==> src/rtl/fetch_pkg.sv <==
// Shared types and constants for the fetch-stage PC generator.
package fetch_pkg;

  typedef enum logic [1:0] {
    BOOT  = 2'd0,
    RUN   = 2'd1,
    HALT  = 2'd2,
    FAULT = 2'd3
  } pc_state_e;

  localparam int STEP_16 = 2;
  localparam int STEP_32 = 4;

endpackage

==> src/rtl/pc_gen_if.sv <==
// Fetch handshake between the PC generator (master) and the I-fetch stage (slave).
interface pc_gen_if #(
  parameter int XLEN    = 32,
  parameter int EPOCH_W = 2
) ();

  logic               pc_valid;
  logic               pc_ready;
  logic [XLEN-1:0]    pc_out;
  logic [EPOCH_W-1:0] pc_epoch;
  logic               step_c;

  modport master (
    output pc_valid,
    output pc_out,
    output pc_epoch,
    input  pc_ready,
    input  step_c
  );

  modport slave (
    input  pc_valid,
    input  pc_out,
    input  pc_epoch,
    output pc_ready,
    output step_c
  );

endinterface

==> src/rtl/pc_step_add.sv <==
// Sequential-fetch adder: advances the PC by one 16-bit or one 32-bit instruction.
module pc_step_add
  import fetch_pkg::*;
#(
  parameter int XLEN = 32
) (
  input  logic [XLEN-1:0] pc,
  input  logic            half_step,
  output logic [XLEN-1:0] pc_inc
);

  // Wraps modulo 2^XLEN; no carry out is kept.
  assign pc_inc = pc + (half_step ? XLEN'(STEP_16) : XLEN'(STEP_32));

endmodule

==> src/rtl/pc_gen.sv <==
// Fetch-stage PC generator: valid/ready PC source with trap/branch redirects,
// epoch tagging, WFI halt and misaligned-branch fault.
module pc_gen
  import fetch_pkg::*;
#(
  parameter int              XLEN     = 32,
  parameter logic [XLEN-1:0] RST_ADDR = '0,
  parameter bit              C_EXT    = 1'b1,
  parameter int              EPOCH_W  = 2
) (
  input  logic            clk,
  input  logic            rst_n,
  pc_gen_if.master        fetch,
  input  logic            br_vld,
  input  logic [XLEN-1:0] br_tgt,
  input  logic            trap_vld,
  input  logic [XLEN-1:0] trap_tgt,
  input  logic            wfi_req,
  input  logic            wake,
  output logic            misalign_err,
  output logic [XLEN-1:0] misalign_addr
);

  localparam logic [XLEN-1:0] ALIGN_MASK = C_EXT ? XLEN'(1) : XLEN'(3);

  pc_state_e          state_reg, state_next;
  logic [XLEN-1:0]    pc_reg, pc_next;
  logic [EPOCH_W-1:0] epoch_reg, epoch_next;
  logic               valid_reg, valid_next;
  logic               err_reg, err_next;
  logic [XLEN-1:0]    addr_reg, addr_next;

  logic               fire;
  logic               half_step;
  logic               br_misaligned;
  logic [XLEN-1:0]    pc_inc;
  logic [XLEN-1:0]    trap_aligned;
  logic [EPOCH_W-1:0] epoch_inc;

  assign fire          = valid_reg & fetch.pc_ready;
  assign half_step     = C_EXT & fetch.step_c;
  assign br_misaligned = |(br_tgt & ALIGN_MASK);
  // Trap targets are silently forced onto the legal alignment grid.
  assign trap_aligned  = trap_tgt & ~ALIGN_MASK;
  assign epoch_inc     = epoch_reg + EPOCH_W'(1);

  pc_step_add #(.XLEN(XLEN)) u_step_add (
    .pc        (pc_reg),
    .half_step (half_step),
    .pc_inc    (pc_inc)
  );

  always_comb begin
    state_next = state_reg;
    pc_next    = pc_reg;
    epoch_next = epoch_reg;
    err_next   = 1'b0;
    addr_next  = addr_reg;

    case (state_reg)
      BOOT: state_next = RUN;

      RUN: begin
        if (trap_vld) begin
          pc_next    = trap_aligned;
          epoch_next = epoch_inc;
        end else if (br_vld) begin
          // The epoch still bumps on a faulting branch so in-flight fetches get squashed.
          epoch_next = epoch_inc;
          if (br_misaligned) begin
            err_next   = 1'b1;
            addr_next  = br_tgt;
            state_next = FAULT;
          end else begin
            pc_next = br_tgt;
          end
        end else begin
          if (fire)    pc_next    = pc_inc;
          if (wfi_req) state_next = HALT;
        end
      end

      HALT: begin
        if (trap_vld) begin
          pc_next    = trap_aligned;
          epoch_next = epoch_inc;
          state_next = RUN;
        end else if (wake) begin
          state_next = RUN;
        end
      end

      FAULT: begin
        if (trap_vld) begin
          pc_next    = trap_aligned;
          epoch_next = epoch_inc;
          state_next = RUN;
        end
      end

      default: state_next = BOOT;
    endcase

    valid_next = (state_next == RUN);
  end

  always_ff @(posedge clk or negedge rst_n) begin
    if (!rst_n) begin
      state_reg <= BOOT;
      pc_reg    <= RST_ADDR;
      epoch_reg <= '0;
      valid_reg <= 1'b0;
      err_reg   <= 1'b0;
      addr_reg  <= '0;
    end else begin
      state_reg <= state_next;
      pc_reg    <= pc_next;
      epoch_reg <= epoch_next;
      valid_reg <= valid_next;
      err_reg   <= err_next;
      addr_reg  <= addr_next;
    end
  end

  assign fetch.pc_valid = valid_reg;
  assign fetch.pc_out   = pc_reg;
  assign fetch.pc_epoch = epoch_reg;
  assign misalign_err   = err_reg;
  assign misalign_addr  = addr_reg;

endmodule

==> src/flat_wrapper.sv <==
// flat-port wrapper written by rule: the top's interface ports become plain ports
module pc_gen_flat import fetch_pkg::*;
#(
  parameter int              XLEN     = 32,
  parameter logic [XLEN-1:0] RST_ADDR = '0,
  parameter bit              C_EXT    = 1'b1,
  parameter int              EPOCH_W  = 2
)
  (clk, rst_n, br_vld, br_tgt, trap_vld, trap_tgt, wfi_req, wake, misalign_err, misalign_addr, fetch_pc_valid, fetch_pc_out, fetch_pc_epoch, fetch_pc_ready, fetch_step_c);
  pc_gen_if #(.XLEN(XLEN), .EPOCH_W(EPOCH_W)) fetch_i ();
  input  logic clk;
  input  logic rst_n;
  input  logic br_vld;
  input  logic [XLEN-1:0] br_tgt;
  input  logic trap_vld;
  input  logic [XLEN-1:0] trap_tgt;
  input  logic wfi_req;
  input  logic wake;
  output logic misalign_err;
  output logic [XLEN-1:0] misalign_addr;
  output wire logic [$bits(fetch_i.pc_valid)-1:0] fetch_pc_valid;
  output wire logic [$bits(fetch_i.pc_out)-1:0] fetch_pc_out;
  output wire logic [$bits(fetch_i.pc_epoch)-1:0] fetch_pc_epoch;
  input wire logic [$bits(fetch_i.pc_ready)-1:0] fetch_pc_ready;
  input wire logic [$bits(fetch_i.step_c)-1:0] fetch_step_c;
  assign fetch_pc_valid = fetch_i.pc_valid;
  assign fetch_pc_out = fetch_i.pc_out;
  assign fetch_pc_epoch = fetch_i.pc_epoch;
  assign fetch_i.pc_ready = fetch_pc_ready;
  assign fetch_i.step_c = fetch_step_c;
  pc_gen #(.XLEN(XLEN), .RST_ADDR(RST_ADDR), .C_EXT(C_EXT), .EPOCH_W(EPOCH_W)) u_core (.clk(clk), .rst_n(rst_n), .fetch(fetch_i), .br_vld(br_vld), .br_tgt(br_tgt), .trap_vld(trap_vld), .trap_tgt(trap_tgt), .wfi_req(wfi_req), .wake(wake), .misalign_err(misalign_err), .misalign_addr(misalign_addr));
endmodule
==> config.mk <==
export PLATFORM = asap7
export DESIGN_NAME = pc_gen_flat
export DESIGN_NICKNAME = d
export VERILOG_FILES = /design/src/rtl/fetch_pkg.sv /design/src/rtl/pc_gen_if.sv /design/src/rtl/pc_step_add.sv /design/src/rtl/pc_gen.sv /design/src/flat_wrapper.sv
export SDC_FILE = /design/constraint.sdc
export NUM_CORES = 1
export LEC_CHECK = 0
export BUFFER_PORTS_ARGS = -buffer_cell BUFx4_ASAP7_75t_R
export CAP_MARGIN = 20
export CORE_MARGIN = 1.2
export CORE_UTILIZATION = 30
export CORNER = WC
export DETAILED_ROUTE_END_ITERATION = 12
export GPL_ROUTABILITY_DRIVEN = 0
export PLACE_DENSITY = 0.53
export SETUP_SLACK_MARGIN = 20.0
export SYNTH_ARGS = -nofsm -noshare
export SYNTH_HDL_FRONTEND = slang
export SYNTH_SLANG_ARGS = --single-unit
==> constraint.sdc <==
# times in ps, capacitances in fF
create_clock -name clk -period 780 [get_ports clk]
set_clock_uncertainty 15 [all_clocks]
set_input_delay 39 -clock clk [delete_from_list [all_inputs] [get_ports clk]]
set_output_delay 39 -clock clk [all_outputs]
set_load 5 [all_outputs]
==> run metrics, run 1 <==
Final Hold Violating Endpoints=0; Max Fclk=1465 MHz; Setup violations, final=0; worst-skew pair later-pin latency=95 ps; clk sinks=69; sequential share of the synthesized area=0.4117; dpl cell area=81.58 sq um; drt initial violations=131; area share of fa/ha/maj cells after synthesis=0; max-cap viol count=0; status=completed; Post-Layout Inst Area=88.81 sq um; Antenna Nets Post-Route=0; cell count after synthesis=465; CP required=829 ps; clock buffer depth=2; crit path launch type=flop; pwr dens=4510 nW/um^2; number of synthesized register bits=69; CP max FO=36; min-delay worst type=input pin to flop; compound-cell area share of the yosys netlist=0.2724; Reg2Reg Capture Point=u_core.fetch.pc_out[26]$_DFFE_PN0P_; share of post-route cells with drive strength above 1=0.4578; pin count of the biggest net entering global routing=42; most frequent cells in the layout=BUFx4, BUFx2, INVx1; clock network fraction of total power=0.158; Unique masters post-synth=39; Post-DP HPWL=1.386 mm; first-pass GRT wire length=2.885 mm; area delta synth->final=39.77%; most common cell after layout, fill and taps aside=BUFx4; Worst setup startpoint=u_core.state_reg[0]$_DFF_PN0_; drt pass-1 iters=4; RSZ-0062 raised after global routing=no; H-tree level count=3; total vias in the final route=5,660; Critical Path Sink=u_core.fetch.pc_out[26]$_DFFE_PN0P_; Synth Warn #=1; combinational family with the most area after synthesis=compound AO/OA/AOI/OAI gates; CTS tree=built; Reg-to-Reg Start=u_core.state_reg[0]$_DFF_PN0_; WP data arrival=732 ps; Reg2Reg Depth=9; period utilization=0.8754; static leakage=896.8 nW; max reg flops=32; die area=287.4 sq um; grt ovf=0; core box area=207.1 sq um; Worst-path clk slew=34 ps; # fillers=1,101; switch share=0.4095; Final Slew Violations=0; DIE HEIGHT=16.95 um; clock buffer count from CTS=9; Post-Syn Area=63.54 sq um; max_slew headroom=0.2181; simple-gate area share of the yosys netlist=0.1980; Initial Utilization=0.3068; Reg area=26.16 sq um; Net Sw Power=0.0001640 W; Period minus WS final=682.8 ps; Tot GR Track Use=0.08144; Internal=0.0002356 W; Max IR drop VDD=0.001018 V; NumNets Final=802; post-synthesis xor/xnor area fraction=0.01767; worst slew pin tran=250.2 ps; r2r setup slk=97 ps; vias in the first global route=5,446; multi-input logic area=31.03 sq um; Ant. Diodes=0; setup tns final=0 ps; Core Rows=53; Worst setup EP type=flop; Root Driver=BUFx4; # IOs=140; via count normalized by instance count=6.738; DR WL/cell=2.293 um; Die Width=16.95 um; Seq pwr share=0.332; Synth Area per Inst=0.1366 sq um; drt total wl=1.926 mm; Setup CP Type=flop to flop; Comb pwr share=0.511; DRC viols=0; port bufs=137
## layout make-up
| class | count | share of cell area |
|---|---|---|
| multi-input cells | 280 | 0.3494 |
| flip-flops and latches | 69 | 0.2945 |
| repair buffers | 220 | 0.2266 |
| inverters | 80 | 0.03957 |
| well taps | 106 | 0.03481 |
| tie cells | 70 | 0.03448 |
| clock buffers | 13 | 0.01888 |
| clock inverters | 2 | 0.001806 |
## kinds of logic (layout without fill, tap and decap cells)
family | Yosys count | after routing
AOI/OAI and AO/OA | 140 | 140
and+or+nand+nor | 133 | 133
buffers and inverters | 114 | 315
DFF | 69 | 69
xor gates and xnor gates | 7 | 7
other | 2 | 70
## critical path, stage by stage (launching register included)
cell and delay [ps]:
DFFASRHQNx1 111, INVx1 54, AND4x1 73, NAND2x2 20, INVx2 54, AO221x2 156, AOI221x1 61, BUFx2 46
AOI22x1 20, BUFx2 33
## what timing repair did
item / CTS / global route
setup buffers: 0 / 0
hold buffers: 71 / 2
hold endpoints to repair: 99 / 2
## per-layer routing
metal	part of all wire	vias to the layer above	wire [um]	global-route usage
M1	-	2073	-	-
M2	0.38	3090	735	0.1788
M3	0.48	390	932	0.1646
M4	0.091	103	176	0.02754
M5	0.040	4	77	0.02574
M6	0.0021	0	4	0.001534
M7	0	-	0	0
## cells in the mapped netlist
cell type | n | share of area
INVx1 | 79 | 0.054
DFFASRHQNx1 | 69 | 0.41
AND2x2 | 44 | 0.061
AO21x1 | 38 | 0.052
BUFx2 | 24 | 0.028
OR3x1 | 22 | 0.030
NAND2x1 | 15 | 0.021
AO221x1 | 14 | 0.032
AOI22x1 | 14 | 0.032
OA21x2 | 14 | 0.022
AO32x1 | 13 | 0.024
OAI21x1 | 12 | 0.022
OR2x2 | 12 | 0.017
OR5x1 | 10 | 0.018
OA211x2 | 9 | 0.017
OR4x1 | 9 | 0.014
AND3x1 | 8 | 0.011
AOI21x1 | 7 | 0.013
BUFx3 | 7 | 0.0096
XNOR2x2 | 7 | 0.018
AO211x2 | 6 | 0.022
NOR3x1 | 5 | 0.013
AOI221x1 | 4 | 0.013
NOR2x1 | 4 | 0.0055
AND4x1 | 2 | 0.0032
AO22x1 | 2 | 0.0041
BUFx6f | 2 | 0.0046
OA22x2 | 2 | 0.0046
AO222x2 | 1 | 0.0028
AO31x2 | 1 | 0.0037
BUFx4f | 1 | 0.0018
INVx2 | 1 | 0.00092
NAND2x2 | 1 | 0.0023
NAND3x1 | 1 | 0.0025
OA31x2 | 1 | 0.0034
OA33x2 | 1 | 0.0023
OAI22x1 | 1 | 0.0023
TIEHIx1 | 1 | 0.00069
TIELOx1 | 1 | 0.00069
## how the worst min path moves through the flow
stage | from | end | slack [ps] | cells after the start
2_1_floorplan | rst_n | u_core.fetch.pc_epoch[0]$_DFFE_PN0P_ | -4 | 0
5_1_grt | trap_tgt[25] | u_core.fetch.pc_out[25]$_DFFE_PN0P_ | 0.04 | 4
3_3_place_gp | rst_n | u_core.fetch.pc_epoch[0]$_DFFE_PN0P_ | 68 | 1
6_report | trap_tgt[25] | u_core.fetch.pc_out[25]$_DFFE_PN0P_ | 4 | 4
3_5_place_dp | rst_n | u_core.fetch.pc_epoch[1]$_DFFE_PN0P_ | 68 | 1
4_1_cts | trap_tgt[18] | u_core.fetch.pc_out[18]$_DFFE_PN0P_ | 0.04 | 4
## through the flow
| stage | hold WS [ps] | instances | util | total power [W] | worst slack [ps] |
|---|---|---|---|---|---|
| finish | 4.110 | 840 | 0.4288 | 0.0004005 | 97.22 |
| global route | 0.04376 | 840 | 0.4288 | 0.0004149 | 61.63 |
| CTS | 0.04034 | 838 | 0.4281 | 0.0004020 | 94.40 |
| detailed placement | 68.49 | 752 | 0.3939 | 0.0003326 | 148.4 |
| global placement | 68.00 | 752 | 0.3939 | 0.0003312 | 156.9 |
| floorplan | -4.248 | 533 | - | 0.0002671 | 250.0 |
## power by group through the flow
stage / clock network [W] / logic [W] / registers (W)
3_5_place_dp: 0 / 0.000198 / 0.000134
2_1_floorplan: 0 / 0.000140 / 0.000127
3_3_place_gp: 0 / 0.000197 / 0.000134
6_report: 0.0000632 / 0.000204 / 0.000133
4_1_cts: 0.0000639 / 0.000206 / 0.000132
5_1_grt: 0.0000667 / 0.000214 / 0.000135
No activity file was read; power rests on OpenSTA's default activity.
==> run 2, diff against run 1 <==
--- a/config.mk
+++ b/config.mk
@@ -5,6 +5,7 @@
 export SDC_FILE = /design/constraint.sdc
 export NUM_CORES = 1
 export LEC_CHECK = 0
+export ABC_AREA = 1
 export BUFFER_PORTS_ARGS = -buffer_cell BUFx4_ASAP7_75t_R
 export CAP_MARGIN = 20
 export CORE_MARGIN = 1.2
@@ -12,7 +13,7 @@
 export CORNER = WC
 export DETAILED_ROUTE_END_ITERATION = 12
 export GPL_ROUTABILITY_DRIVEN = 0
-export PLACE_DENSITY = 0.53
+export PLACE_DENSITY = 0.52
 export SETUP_SLACK_MARGIN = 20.0
 export SYNTH_ARGS = -nofsm -noshare
 export SYNTH_HDL_FRONTEND = slang
==> run 2 against run 1 <==
Non-clock buffer count grew 56. Utilization is 0.17 points higher. Setup slack improved by 140 ps. Sequential power is essentially flat. Critical path depth decreased by 1. Register-to-register slack improved by 140 ps. Combinational power is 12% higher. Clock power is 4.0% higher. Sequential cell count unchanged. Largest cell class unchanged. Largest power group unchanged. Highest routed layer is now M5.
==> run metrics, run 2 <==
status=completed (unchanged); period utilization=0.6939 (was 0.8754); Post-Syn Area=72.73 sq um (was 63.54 sq um); core box area=238.5 sq um (was 207.1 sq um); Final Hold Violating Endpoints=0 (unchanged); # Post-CTS Setup Buffers=0 (unchanged); Setup violations, final=0 (unchanged); max_slew headroom=0.2992 (was 0.2181); Worst-path clk slew=39 ps (was 34 ps); CTS tree=built (unchanged); # IOs=140 (unchanged); clock buffer depth=2 (unchanged); Post-Layout Inst Area=102.7 sq um (was 88.81 sq um); drt pass-1 iters=4 (unchanged); total vias in the final route=6,248 (was 5,660); final hold slack=5.829 ps (was 4.110 ps); Setup CP Type=flop to flop (unchanged); pin count of the biggest net entering global routing=65 (was 42); most common cell in the netlist=INVx1 (unchanged); Ant. Diodes=0 (unchanged); DIE HEIGHT=17.97 um (was 16.95 um); Antenna Nets Post-Route=0 (unchanged); clock buffer count from CTS=9 (unchanged); pwr dens=4161 nW/um^2 (was 4510 nW/um^2); Reg2Reg Depth=8 (was 9); drt total wl=2.052 mm (was 1.926 mm); most common cell after layout, fill and taps aside=BUFx4 (unchanged); drt initial violations=81 (was 131); static leakage=1028 nW (was 896.8 nW); max reg flops=32 (unchanged); DRC viols=0 (unchanged); first-pass GRT wire length=3.188 mm (was 2.885 mm); top post-synthesis cells by count=INVx1, NOR2x1, NAND2x1, AOI21x1, DFFASRHQNx1 (was INVx1, DFFASRHQNx1, AND2x2, AO21x1, BUFx2); Synth Area per Inst=0.1218 sq um (was 0.1366 sq um); Tot GR Track Use=0.07832 (was 0.08144); max-cap viol count=0 (unchanged); Worst setup EP type=flop (unchanged); port bufs=137 (unchanged); grt ovf=0 (unchanged); fin util=0.4305 (was 0.4288); crit path launch type=flop (unchanged); min-delay worst type=input pin to async pin (was input pin to flop); worst-skew pair later-pin latency=94 ps (was 95 ps); Synth Warn #=1 (unchanged); asr flop ratio synth=1.000 (unchanged); NumNets Final=996 (was 802); Initial Utilization=0.3049 (was 0.3068); setup tns final=0 ps (unchanged); RSZ-0062 raised after global routing=no (unchanged); CP max FO=62 (was 36); die area=322.9 sq um (was 287.4 sq um); cell count after synthesis=597 (was 465); Yosys top cell area share=0.3597 (was 0.4117); Post-Place Worst Slack=273.6 ps (was 148.4 ps); DR WL/cell=1.967 um (was 2.293 um); Core Rows=57 (was 53); cts hold-fix bufs=132 (was 71); Root Driver=BUFx4 (unchanged); WP data arrival=592 ps (was 732 ps); Die Width=17.97 um (was 16.95 um); CP required=831 ps (was 829 ps); most frequent cells in the layout=BUFx4, BUFx2, INVx1 (unchanged); share of post-route cells with drive strength above 1=0.3735 (was 0.4578); area delta synth->final=41.20% (was 39.77%); H-tree level count=3 (unchanged); number of synthesized register bits=69 (unchanged); Period minus WS final=541.2 ps (was 682.8 ps); dominant cells by area after synthesis=DFFASRHQNx1, AOI21x1, NOR2x1 (was DFFASRHQNx1, AND2x2, INVx1); vias in the first global route=6,116 (was 5,446); clk sinks=69 (unchanged); dpl cell area=91.01 sq um (was 81.58 sq um); Post-DP HPWL=1.572 mm (was 1.386 mm); area leader, netlist=DFFASRHQNx1 (unchanged); Unique masters post-synth=30 (was 39); via count normalized by instance count=5.990 (was 6.738); Final Slew Violations=0 (unchanged); Max Fclk=1848 MHz (was 1465 MHz); Setup WS post-layout=238.8 ps (was 97.22 ps); sequential share of the synthesized area=0.3597 (was 0.4117); dominant synthesized flop cell=DFFASRHQNx1 (unchanged); worst slew pin tran=224.3 ps (was 250.2 ps); Max IR drop VDD=0.001657 V (was 0.001018 V)
[run 2: power breakdown]
| group | switching (W) | total [W] | internal [W] | leakage [nW] |
|---|---|---|---|---|
| combinational | 0.000129 | 0.000229 | 0.0000989 | 823 |
| clock | 0.0000318 | 0.0000657 | 0.0000339 | 35.5 |
| sequential | 0.0000249 | 0.000133 | 0.000108 | 169 |
[run 2: metrics by stage]
stage / total power, W / std cells
2_1_floorplan: 0.0002895 / 665
3_3_place_gp: 0.0003536 / 895
3_5_place_dp: 0.0003549 / 895
4_1_cts: 0.0004308 / 1043
5_1_grt: 0.0004455 / 1043
6_report: 0.0004273 / 1043
[run 2: cell families (layout without fill, tap and decap cells)]
logic type,after synthesis,count (layout),share of synthesized area
other cells,2,70,0.001203
compound gates,162,162,0.2428
xor+xnor,3,3,0.006616
simple gates,238,238,0.2963
flops,69,69,0.3597
buf+inv,123,387,0.09342
[run 2: final timing paths]
path	from	endpoint	slack, ps
min in group clk	wfi_req	u_core.fetch.pc_valid$_DFF_PN0_	6
max in group asynchronous	rst_n	u_core.misalign_addr[0]$_DFFE_PN0P_	638
setup / recovery	u_core.state_reg[1]$_DFF_PN0_	u_core.fetch.pc_out[22]$_DFFE_PN0P_	239
hold reg to reg	u_core.misalign_addr[0]$_DFFE_PN0P_	u_core.misalign_addr[0]$_DFFE_PN0P_	68
setup reg to reg	u_core.state_reg[1]$_DFF_PN0_	u_core.fetch.pc_out[22]$_DFFE_PN0P_	239
hold / removal	rst_n	u_core.misalign_err$_DFF_PN0_	6
[run 2: metal layers]
metal,vias up,global-route usage,routed length (um)
M1,2455,-,-
M7,-,0,0
M2,3349,0.1891,846
M6,0,0,0
M4,92,0.02044,169
M5,0,0.02568,96
M3,352,0.1489,939
[run 2: area by class of cell]
type	instances	area (sq um)
Clock inverter	3	0.2770
Clock buffer	13	1.706
Inverter	95	4.184
Sequential cell	69	26.16
Tap cell	114	3.324
Timing Repair Buffer	276	24.29
Multi-Input combinational cell	403	39.69
Tie cell	70	3.062
Fill cell	1343	135.8
[run 2: critical path: stages, from the launching register on]
cell and delay [ps]:
DFFASRHQNx1 115, INVx1 28, NOR2x1 30, OA211x2 62
OR3x1 43, BUFx5 85, AND2x2 66, AOI21x1 19
BUFx2 29
==> run 3, diff against run 2 <==
--- a/config.mk
+++ b/config.mk
@@ -13,7 +13,7 @@
 export CORNER = WC
 export DETAILED_ROUTE_END_ITERATION = 12
 export GPL_ROUTABILITY_DRIVEN = 0
-export PLACE_DENSITY = 0.52
+export PLACE_DENSITY = 0.54
 export SETUP_SLACK_MARGIN = 20.0
 export SYNTH_ARGS = -nofsm -noshare
 export SYNTH_HDL_FRONTEND = slang
==> constraint.sdc (replaced) <==
# times in ps, capacitances in fF
create_clock -name clk -period 470 [get_ports clk]
set_clock_uncertainty 15 [all_clocks]
set_input_delay 23.5 -clock clk [delete_from_list [all_inputs] [get_ports clk]]
set_output_delay 23.5 -clock clk [all_outputs]
set_load 5 [all_outputs]
==> run 3 against run 2 <==
Register-to-register slack worse by 210 ps. Count of clock-buffer cells in the layout is 3 lower. Critical path depth stayed put. Via count is 0.45% lower. Critical endpoint is now u_core.fetch.pc_out[3]$_DFFE_PN0P_. Largest cell class unchanged. Utilization is 1.3 points higher. Sequential power is 60% higher.
==> run metrics, run 3 (synthesis gave the netlist of run 2 again) <==
worst slew pin tran=168.5 ps (was 224.3 ps); RSZ-0062 raised after global routing=yes (was no); setup tns final=0 ps (unchanged); crit-path cells=INVx1 -> NOR2x1 -> OA211x2 -> OR3x1 -> BUFx10 -> AND2x2 -> AOI21x1 -> BUFx2 (was INVx1 -> NOR2x1 -> OA211x2 -> OR3x1 -> BUFx5 -> AND2x2 -> AOI21x1 -> BUFx2); drt initial violations=85 (was 81); drt total wl=2.043 mm (was 2.052 mm); WP data arrival=496 ps (was 592 ps); Final Hold Violating Endpoints=0 (unchanged); cell count after placement=918 (was 895); Overall Power=0.0007095 W (was 0.0004273 W); gr busiest metal=M2 (unchanged); final hold slack=4.596 ps (was 5.829 ps); Root Driver=BUFx4 (unchanged); pwr dens=6714 nW/um^2 (was 4161 nW/um^2); M3 capacity usage during global routing=0.1451 (was 0.1489); clk sinks=69 (unchanged); status=completed (unchanged); vias in the first global route=5,957 (was 6,116); Ant. Diodes=0 (unchanged); Core Rows=57 (unchanged); kind of cell adding the most delay to the critical path=simple AND/OR/NAND/NOR gates (was buffers and inverters); crit path launch type=flop (unchanged); Cell Count, Final, Fillers Out=1,081 (was 1,043); CP max stage cell=DFFASRHQNx1 (unchanged); area delta synth->final=45.31% (was 41.20%); Period minus WS final=444.2 ps (was 541.2 ps); DR WL/cell=1.890 um (was 1.967 um); most frequent cells in the layout=BUFx2, BUFx4, INVx1 (was BUFx4, BUFx2, INVx1); die area=322.9 sq um (unchanged); DRC viols=0 (unchanged); drt pass-1 iters=4 (unchanged); Post-DP HPWL=1.604 mm (was 1.572 mm); max-cap viol count=0 (unchanged); CP required=522 ps (was 831 ps); worst-skew pair later-pin latency=94 ps (about the same); slowest stage delay, CP=99 ps (was 115 ps); clock buffer count from CTS=9 (unchanged); Final Slew Violations=0 (unchanged); Antenna Nets Post-Route=0 (unchanged); Max Fclk=2251 MHz (was 1848 MHz); CP max FO=25 (was 62); CTS tree=built (unchanged); NumNets Final=1,035 (was 996); worst path bufs/invs=3 (unchanged); Die Width=17.97 um (unchanged); total vias in the final route=6,220 (was 6,248); Setup violations, final=0 (unchanged); core box area=238.5 sq um (unchanged); Worst setup EP type=flop (unchanged); most common cell after layout, fill and taps aside=BUFx2 (was BUFx4); Max IR drop VDD=0.002051 V (was 0.001657 V); H-tree level count=3 (unchanged); via count normalized by instance count=5.754 (was 5.990); port bufs=137 (unchanged); grt ovf=0 (unchanged); min-delay worst type=input pin to flop (was input pin to async pin); first-pass GRT wire length=3.133 mm (was 3.188 mm); DIE HEIGHT=17.97 um (unchanged); share of post-route cells with drive strength above 1=0.4002 (was 0.3735); static leakage=1079 nW (was 1028 nW); pin count of the biggest net entering global routing=65 (unchanged); max reg flops=32 (unchanged); Setup CP Type=flop to flop (unchanged); Tot GR Track Use=0.07788 (was 0.07832); M2 GRT Util=0.1954 (was 0.1891); Initial Utilization=0.3049 (unchanged); # IOs=140 (unchanged); Worst-path clk slew=36 ps (was 39 ps); # fillers=1,353 (was 1,343); clock buffer depth=2 (unchanged); fin util=0.4431 (was 0.4305); period utilization=0.9452 (was 0.6939); max_slew headroom=0.4734 (was 0.2992); Global Route M4 Usage=0.01476 (was 0.02044)
## run 3: changes by cell type in the layout (fill, tap and decap cells not counted), moves of 2 or more
| cell | delta |
|---|---|
| INVx3 | +2 |
| BUFx4f | +2 |
| BUFx2 | +30 |
| BUFx3 | +5 |
| BUFx5 | -2 |
## run 3: cell type report
cell class              instances  area, sq um  share of cell area
clock buffers                  10        1.123             0.01062
multi-input cells             403        39.75              0.3761
flip-flops and latches         69        26.16              0.2475
inverters                      95        4.199             0.03974
clock inverters                 5       0.4228            0.004001
well taps                     114        3.324             0.03146
tie cells                      70        3.062             0.02897
repair buffers                315        27.64              0.2616
## run 3: worst paths after layout
path	slack [ps]	start	endpoint	cells after the start
worst max-delay path	26	u_core.state_reg[1]$_DFF_PN0_	u_core.fetch.pc_out[3]$_DFFE_PN0P_	8
worst max register to register	26	u_core.state_reg[1]$_DFF_PN0_	u_core.fetch.pc_out[3]$_DFFE_PN0P_	8
worst min-delay path	5	trap_tgt[10]	u_core.fetch.pc_out[10]$_DFFE_PN0P_	5
worst min register to register	67	u_core.misalign_addr[0]$_DFFE_PN0P_	u_core.misalign_addr[0]$_DFFE_PN0P_	1
min in group asynchronous	9	rst_n	u_core.fetch.pc_out[3]$_DFFE_PN0P_	5
max in group asynchronous	353	rst_n	u_core.fetch.pc_out[30]$_DFFE_PN0P_	5
## run 3: through the flow
| step | area, sq um | setup slack (ps) |
|---|---|---|
| after floorplan | 75.70 | 39.60 |
| after CTS | 104.2 | 20.03 |
| final | 105.7 | 25.76 |
| after detailed placement | 92.86 | 18.75 |
| after global routing | 105.7 | 10.34 |
| after global placement | 92.86 | 21.68 |
## run 3: worst min-delay path, cell delays in order
cell and delay [ps]:
BUFx2 23, BUFx4 37, BUFx2 29, AOI22x1 15
OAI21x1 14
## run 3: report_power, final
group / leakage, nW / switching, W / internal, W
Sequential: 169 / 0.0000349 / 0.000178
Combinational: 884 / 0.000226 / 0.000178
Clock: 25.8 / 0.0000535 / 0.0000382
## run 3: routing by layer
layer	vias to the layer above	wire length, um
M1	2532	-
M2	3309	891
M3	291	930
M4	88	127
M5	0	94
M6	0	0
M7	-	0
## run 3: timing repair
action,4_1_cts,5_1_grt
setup endpoints to repair,3,20
hold buffers,132,3
pin swaps,1,7
endpoints found under the hold margin,129,3
setup buffers,1,12
